### config.mk
export PLATFORM = asap7
export DESIGN_NAME = srsw_port_arbiter
export DESIGN_NICKNAME = d
export VERILOG_FILES = /design/src/rtl/srsw_arb_pkg.sv /design/src/rtl/rr_arbiter.sv /design/src/rtl/srsw_port_arbiter.sv
export SDC_FILE = /design/constraint.sdc
export NUM_CORES = 1
export LEC_CHECK = 0
export ABC_CLOCK_PERIOD_IN_PS = 2300
export BUFFER_PORTS_ARGS = -buffer_cell BUFx2_ASAP7_75t_R
export CAP_MARGIN = 30
export CORE_UTILIZATION = 40
export CORNER = TC
export CTS_CLUSTER_DIAMETER = 30
export DETAILED_ROUTE_END_ITERATION = 8
export GPL_TIMING_DRIVEN = 0
export PLACE_DENSITY = 0.68
export SYNTH_ARGS = -nofsm -noshare
export SYNTH_HDL_FRONTEND = slang
export SYNTH_SLANG_ARGS = --single-unit
### constraint.sdc
# times in ps, capacitances in fF
create_clock -name clk -period 2300 [get_ports clk]
set_clock_uncertainty 5 [all_clocks]
set_input_delay 460 -clock clk [delete_from_list [all_inputs] [get_ports clk]]
set_output_delay 460 -clock clk [all_outputs]
set_load 2 [all_outputs]
### src/rtl/srsw_arb_pkg.sv
// Shared defaults and slice helpers for the single-read/single-write port arbiter.
package srsw_arb_pkg;

  localparam int NREQ_DEFAULT = 4;
  localparam int AW_DEFAULT   = 2;
  localparam int DW_DEFAULT   = 32;

  // Low bit of slice idx in a flattened per-requester bus of the given width.
  function automatic int slice_lo(input int idx, input int width);
    return idx * width;
  endfunction

endpackage

### src/rtl/rr_arbiter.sv
// Round-robin arbiter: picks the first eligible requester at or after the pointer,
// then moves the pointer just past the winner.
module rr_arbiter #(
  parameter int N = 4
) (
  input  logic         clk,
  input  logic         rst,
  input  logic [N-1:0] eligible,
  output logic [N-1:0] grant
);

  localparam int PW = (N > 1) ? $clog2(N) : 1;

  logic [PW-1:0] ptr;
  logic [PW-1:0] gidx;
  logic [PW-1:0] cand;
  logic          found;

  always_comb begin
    grant = '0;
    gidx  = '0;
    cand  = '0;
    found = 1'b0;
    for (int k = 0; k < N; k++) begin
      cand = PW'((int'(ptr) + k) % N);
      if (!found && eligible[cand]) begin
        found       = 1'b1;
        grant[cand] = 1'b1;
        gidx        = cand;
      end
    end
  end

  always_ff @(posedge clk or posedge rst) begin
    if (rst) begin
      ptr <= '0;
    end else if (found) begin
      ptr <= (int'(gidx) == N - 1) ? '0 : gidx + 1'b1;
    end
  end

endmodule

### src/rtl/srsw_port_arbiter.sv
// Shares one single-read/single-write memory among NREQ requesters with
// independent read/write round-robin arbiters and one-entry response buffers.
module srsw_port_arbiter
  import srsw_arb_pkg::*;
#(
  parameter int NREQ = NREQ_DEFAULT,
  parameter int AW   = AW_DEFAULT,
  parameter int DW   = DW_DEFAULT
) (
  input  logic             clk,
  input  logic             rst,
  input  logic [NREQ-1:0]    req_valid,
  input  logic [NREQ-1:0]    req_we,
  input  logic [NREQ*AW-1:0] req_addr,
  input  logic [NREQ*DW-1:0] req_wdata,
  output logic [NREQ-1:0]    req_ready,
  output logic [NREQ-1:0]    rsp_valid,
  output logic [NREQ*DW-1:0] rsp_rdata,
  input  logic [NREQ-1:0]    rsp_ready,
  output logic             mem_wen,
  output logic [AW-1:0]    mem_waddr,
  output logic [DW-1:0]    mem_wdata,
  output logic             mem_ren,
  output logic [AW-1:0]    mem_raddr,
  input  logic [DW-1:0]    mem_rdata
);

  localparam int TW = (NREQ > 1) ? $clog2(NREQ) : 1;

  logic [NREQ-1:0] pend;
  logic [NREQ-1:0] wr_elig;
  logic [NREQ-1:0] rd_elig;
  logic [NREQ-1:0] wr_grant;
  logic [NREQ-1:0] rd_grant;
  logic [NREQ-1:0] rsp_fire;
  logic            infl_valid;
  logic [TW-1:0]   infl_tag;
  logic [TW-1:0]   rd_idx;

  // Eligibility is masked during reset so every output is quiet while rst is high.
  assign wr_elig  = rst ? '0 : (req_valid & req_we);
  assign rd_elig  = rst ? '0 : (req_valid & ~req_we & ~pend);
  assign rsp_fire = rsp_valid & rsp_ready;

  rr_arbiter #(.N(NREQ)) u_wr_arb (
    .clk      (clk),
    .rst      (rst),
    .eligible (wr_elig),
    .grant    (wr_grant)
  );

  rr_arbiter #(.N(NREQ)) u_rd_arb (
    .clk      (clk),
    .rst      (rst),
    .eligible (rd_elig),
    .grant    (rd_grant)
  );

  // A requester is either a writer or a reader in a given cycle, so the grants never overlap.
  assign req_ready = wr_grant | rd_grant;

  always_comb begin
    mem_wen   = 1'b0;
    mem_waddr = '0;
    mem_wdata = '0;
    mem_ren   = 1'b0;
    mem_raddr = '0;
    rd_idx    = '0;
    for (int i = 0; i < NREQ; i++) begin
      if (wr_grant[i]) begin
        mem_wen   = 1'b1;
        mem_waddr = req_addr[slice_lo(i, AW) +: AW];
        mem_wdata = req_wdata[slice_lo(i, DW) +: DW];
      end
      if (rd_grant[i]) begin
        mem_ren   = 1'b1;
        mem_raddr = req_addr[slice_lo(i, AW) +: AW];
        rd_idx    = TW'(i);
      end
    end
  end

  // The response register doubles as the read buffer: memory data lands in the
  // tagged requester's slice one cycle after the grant and is visible the cycle after.
  always_ff @(posedge clk or posedge rst) begin
    if (rst) begin
      pend       <= '0;
      infl_valid <= 1'b0;
      infl_tag   <= '0;
      rsp_valid  <= '0;
      rsp_rdata  <= '0;
    end else begin
      infl_valid <= mem_ren;
      infl_tag   <= rd_idx;
      for (int i = 0; i < NREQ; i++) begin
        if (rd_grant[i]) begin
          pend[i] <= 1'b1;
        end else if (rsp_fire[i]) begin
          pend[i] <= 1'b0;
        end
        if (rsp_fire[i]) begin
          rsp_valid[i] <= 1'b0;
        end else if (infl_valid && infl_tag == TW'(i)) begin
          rsp_valid[i]                      <= 1'b1;
          rsp_rdata[slice_lo(i, DW) +: DW] <= mem_rdata;
        end
      end
    end
  end

endmodule

# --- Word level (Yosys, flattened, before mapping) ---
# Index checks and enable logic that the tools add are counted.
word_totals:
  register_bits: 143
  input_bits: 182
  output_inout_bits: 174
  word_cells: 198
classes:
  n_addsub: 8
  n_lt_le_gt_ge: 16
  n_eq_ne: 5
  mux: 99
  n_bitwise: 17
  n_reduce_logical: 37
op_table:
  columns: ["cell", "n"]
  rows:
  - ["$mux 32", 4]
  - ["$mux 1", 49]
  - ["$mux 2", 20]
  - ["$mux 4", 10]
  - ["$or 4x4->4", 7]
  - ["$lt 2x3->1 const B", 8]
  - ["$logic_and 1x1->1", 18]
  - ["$and 4x4->4", 4]
  - ["$bmux 1 s2", 8]
  - ["$demux 1 s2", 8]
  - ["$ge 2x1->1 const B", 8]
  - ["$reduce_bool 2->1", 8]
  - ["$add 2x1->2 const B", 4]
  - ["$add 2x2->2 const B", 4]
  - ["$not 4->4", 2]
  - ["$reduce_and 2->1", 4]
  - ["$eq 2x1->1 const B", 3]
  - ["$logic_not 1->1", 6]
  - ["$eq 2x2->1 const B", 2]
  - ["$not 1->1", 4]
  - ["$logic_not 2->1", 1]

# --- Depth between registers and ports, before layout ---
depth:
  depth_word: 20
  ltp_mapped: 9

# --- Hierarchy ---
# A second synthesis with hierarchy kept.
unflattened:
  hier_cells: 855
  hier_area_um2: 116.188
by_module_without_submodules:
  columns: ["mod", "instances", "cells_per_inst", "area_per_inst_um2", "seq_area_each_um2"]
  rows:
  - ["srsw_port_arbiter", 1, 783, 108.402, 52.692]
  - ["rr_arbiter", 2, 36, 3.893, 0.758]

# --- Least setup slack after synthesis ---
# Ideal clock, no wire load.
synth_path:
  path_type: "input -> output"
  from: "input rst"
  to: "output mem_raddr[0]"
  t_arrival_ps: 963.9
  required_ps: 1835.0
  setup_slack_ps: 871.1
  stages: 8
  path_cell_list: "INVx2 > BUFx2 > AND4x1 > OR2x2 > AO221x1 > INVx1 > AO22x1 > AO221x1"
synth_via:
  elab_chain_cells: 17
synth_rtl:
  columns: ["element", "line", "rtl"]
  rows:
  - ["start, declared", "srsw_port_arbiter.sv:11", "input logic rst,"]
  - ["$mux 4 (*)", "srsw_port_arbiter.sv:42", "assign rd_elig = rst ? '0 : (req_valid & ~req_we & ~pend);"]
  - ["$bmux 1 s2", "rr_arbiter.sv:26", "if (!found && eligible[cand]) begin"]
  - ["$mux 1 (implied by the code)", "rr_arbiter.sv:26", null]
  - ["$mux 1", "rr_arbiter.sv:26", null]
  - ["$logic_not 1->1", "rr_arbiter.sv:26", null]
  - ["$logic_and 1x1->1", "rr_arbiter.sv:26", null]
  - ["$mux 1", "rr_arbiter.sv:26", null]
  - ["$logic_not 1->1", "rr_arbiter.sv:26", null]
  - ["$logic_and 1x1->1", "rr_arbiter.sv:26", null]
  - ["$mux 1", "rr_arbiter.sv:26", null]
  - ["$logic_not 1->1", "rr_arbiter.sv:26", null]
  - ["$logic_and 1x1->1", "rr_arbiter.sv:26", null]
  - ["$mux 4 (*)", "rr_arbiter.sv:26", null]
  - ["$mux 2 (3 in series)", "srsw_port_arbiter.sv:75", "if (rd_grant[i]) begin"]
  - ["$mux 2 (*)", "srsw_port_arbiter.sv:75", null]
  - ["end, declared", "srsw_port_arbiter.sv:24", "output logic [AW-1:0] mem_raddr,"]
# Every way passes the cells marked *; elsewhere a longest branch is shown, timed or not. The select of a mux whose other input is x is not followed.

# --- Worst setup path in the final report ---
layout_path:
  from: "input rst"
  to: "output mem_wdata[27]"
layout_via:
  elab_chain_cells: 17
layout_rtl:
  columns: ["element", "line", "rtl"]
  rows:
  - ["$mux 4 (*)", "srsw_port_arbiter.sv:41", "assign wr_elig = rst ? '0 : (req_valid & req_we);"]
  - ["$bmux 1 s2", "rr_arbiter.sv:26", null]
  - ["$mux 1 (implied by the code)", "rr_arbiter.sv:26", null]
  - ["$mux 1", "rr_arbiter.sv:26", null]
  - ["$logic_not 1->1", "rr_arbiter.sv:26", null]
  - ["$logic_and 1x1->1", "rr_arbiter.sv:26", null]
  - ["$mux 1", "rr_arbiter.sv:26", null]
  - ["$logic_not 1->1", "rr_arbiter.sv:26", null]
  - ["$logic_and 1x1->1", "rr_arbiter.sv:26", null]
  - ["$mux 1", "rr_arbiter.sv:26", null]
  - ["$logic_not 1->1", "rr_arbiter.sv:26", null]
  - ["$logic_and 1x1->1", "rr_arbiter.sv:26", null]
  - ["$mux 4 (*)", "rr_arbiter.sv:26", null]
  - ["$mux 32 (3 in series)", "srsw_port_arbiter.sv:70", "if (wr_grant[i]) begin"]
  - ["$mux 32 (*)", "srsw_port_arbiter.sv:70", null]
  - ["end, declared", "srsw_port_arbiter.sv:22", "output logic [DW-1:0] mem_wdata,"]
# Marked as above.

==> results.ini <==
[routing]
routed_wl_mm = 3.52
ant_nets = 0
viasPerCell = 7.03
routedWlPerCell_um = 2.37
first_pass_iters = 4
wl_m3_mm = 1.50
wl_m2_mm = 1.25
drtIter0Drc = 271
drcViolationCount = 0
wl_m4_um = 471
vias = 10400

[cts]
clk_latency_ps = 84
post-cts-setup-buffers = 0
ctsResizeCount = 0
clock-root-buffer = BUFx4
clk_pin_slew_ps = 17
cts_buffer_depth = 2
holdBufCountCts = 0
cts_tree = done
htreeDepth = 4
cts_buffers = 17
clock_sinks = 143

[setup_path]
reg2reg_slack_ps = 1920
crit_arrival_ps = 823
r2r_cells = 9
worstSetupStartpointType = input port
crit_required_ps = 1835
worstSetupPathType = in -> out
critPathMaxFanout = 36
end_kind = output port
r2r_end = u_wr_arb.ptr[1]$_DFFE_PP0P_
r2r-start = u_wr_arb.ptr[0]$_DFFE_PP0P_

[timing]
fin_crit_sh_pct = 56.0
tns_ps = 0
hold_ws_ps = 51.0
hold_viol_final = 0
setup_violations = 0
rsz0062_at_grt = no
worstMarginPinSlew_ps = 94.3
fmax_mhz = 776
drv_slew = 0
slew_headroom_pct = 70.5
period_needed_ps = 1288

[global_routing]
grt_overflow = 0
grt_pass1_wl_mm = 5.25
grt_max_degree = 62
grt_pass1_vias = 9392
grtUsageTotal_pct = 11.6

[synth]
yosys.area.top_type_share_pct = 47.2
synth_area_sq_um = 115
ys_warn_count = 1
synth.avg_cell_area_sq_um = 0.138
yosysSeqAreaShare_pct = 47.2
yosys_register_bits = 143
async_reset_ff_share_pct = 100
yosys.cell_count.top_type = INVx1
synth.distinct_cells = 35
synthFlopType = DFFASRHQNx1
synth.area.top_cells = DFFASRHQNx1 47%, OA21x2 12%, NAND2x1 7.7%
synth.largest_area_cell = DFFASRHQNx1
synthCells = 831
synthTopCellsByCount = 154 x INVx1, 143 x DFFASRHQNx1, 132 x OA21x2

[layout]
fin_nets = 1531
antenna_cells = 0
syn_to_final_growth_pct = 37.6
drive_above_1_share_pct = 48.3

[floorplan]
core_sq_um = 283
initial_core_util_pct = 40.6
num_io_pins = 356
std_cell_rows = 62
die_h_um = 18.9
die-area_sq_um = 359
die_x_um = 18.9

[place]
gp_congestion = 0.631
dp_hpwl_mm = 2.73
numPortBuffers = 355

[status]
status = finished clean

[pwr]
leakage_nw = 111
peakVddDrop_v = 0.000921
p_total_w = 0.000484
p_per_area_nw_per_um2 = 3070

[flow_run]
maxCapViolCount = 0

[hold_path]
hp-start = rsp_valid[1]$_DFFE_PP0P_
holdPathStages = 1
hp-class = reg -> reg
holdPathEnd = rsp_valid[1]$_DFFE_PP0P_

kinds of logic (layout without fill, tap and decap cells):
logic type / count (synthesis) / count (layout) / synth area share [%]
DFF: 143 / 143 / 47.2
buffers and inverters: 216 / 605 / 10.2
other: 1 / 143 / 0.0381
AOI/OAI and AO/OA: 266 / 266 / 26.1
and+or+nand+nor: 203 / 203 / 16.2
xor gates and xnor gates: 2 / 2 / 0.305
per-stage QoR:
| step | instance area [sq um] | setup WS [ps] | utilization (%) | cells |
|---|---|---|---|---|
| 6_report | 158 | 1012 | 55.8 | 1486 |
| 5_1_grt | 158 | 990 | 55.8 | 1486 |
| 3_3_place_gp | 151 | 728 | 53.2 | 1452 |
| 3_5_place_dp | 151 | 1004 | 53.5 | 1454 |
| 4_1_cts | 158 | 1004 | 55.8 | 1486 |
| 2_1_floorplan | 121 | 871 | - | 973 |
layer usage:
layer  global-route usage, %  share of wire [%]  vias up
M4                      5.41                 13      288
M7                         0                  0        -
M6                         0                  0        2
M3                      20.5                 43      944
M5                      5.19                8.4        4
M2                      26.5                 36     5490
M1                         -                  -     3714
worst max-delay path by stage:
stage / start / end / slack [ps] / depth (start not counted)
2_1_floorplan: rst / mem_raddr[0] / 871 / 8
3_3_place_gp: rst / mem_raddr[0] / 728 / 10
3_5_place_dp: rst / mem_raddr[0] / 1004 / 10
4_1_cts: rst / mem_raddr[0] / 1004 / 10
5_1_grt: rst / mem_raddr[0] / 990 / 10
6_report: rst / mem_wdata[27] / 1012 / 10
cells in the final DEF, fill, tap and decap left out, types with 4 or more instances in the layout:
master / count
AO33x2: 24
NAND2x1: 101
INVx1: 154
OAI21x1: 7
OR4x1: 17
AO221x2: 19
AOI21x1: 5
BUFx3: 4
OA21x2: 132
INVx8: 4
DFFASRHQNx1: 143
OR3x1: 4
OR2x2: 4
TIEHIx1: 143
AND2x2: 16
BUFx6f: 5
BUFx2: 406
AND3x1: 29
AND4x1: 25
AO22x1: 4
AO21x1: 52
AO221x1: 12
BUFx10: 16
area by class of cell:
type | instances | area [sq um]
multi-input combinational | 471 | 48.9
sequential | 143 | 54.2
clock inverter | 15 | 3.15
tap | 124 | 3.62
timing repair buffer | 357 | 26.8
inverter | 155 | 6.79
buffer | 61 | 4.90
clock buffer | 17 | 3.37
fill | 1581 | 125
tie | 143 | 6.25
worst max-delay path: stages:
cell      delay [ps]
BUFx2             22
INVx2             22
BUFx4             63
AND2x2            36
AOI211x1          15
AO21x1            48
BUFx2             45
AO33x2            45
AO221x2           38
BUFx2             23
state kept, by name, indices dropped and copies added (netlist names):
register,count
infl_tag,2
infl_valid,1
pend,4
rsp_rdata,128
rsp_valid,4
u_rd_arb.ptr,2
u_wr_arb.ptr,2
where the power goes:
group | switching [W] | total, W | internal, W
combinational | 0.000131 | 0.000269 | 0.000138
sequential | 0.0000204 | 0.000142 | 0.000121
clock | 0.0000377 | 0.0000735 | 0.0000358
Power figures use the tool's default switching activity.
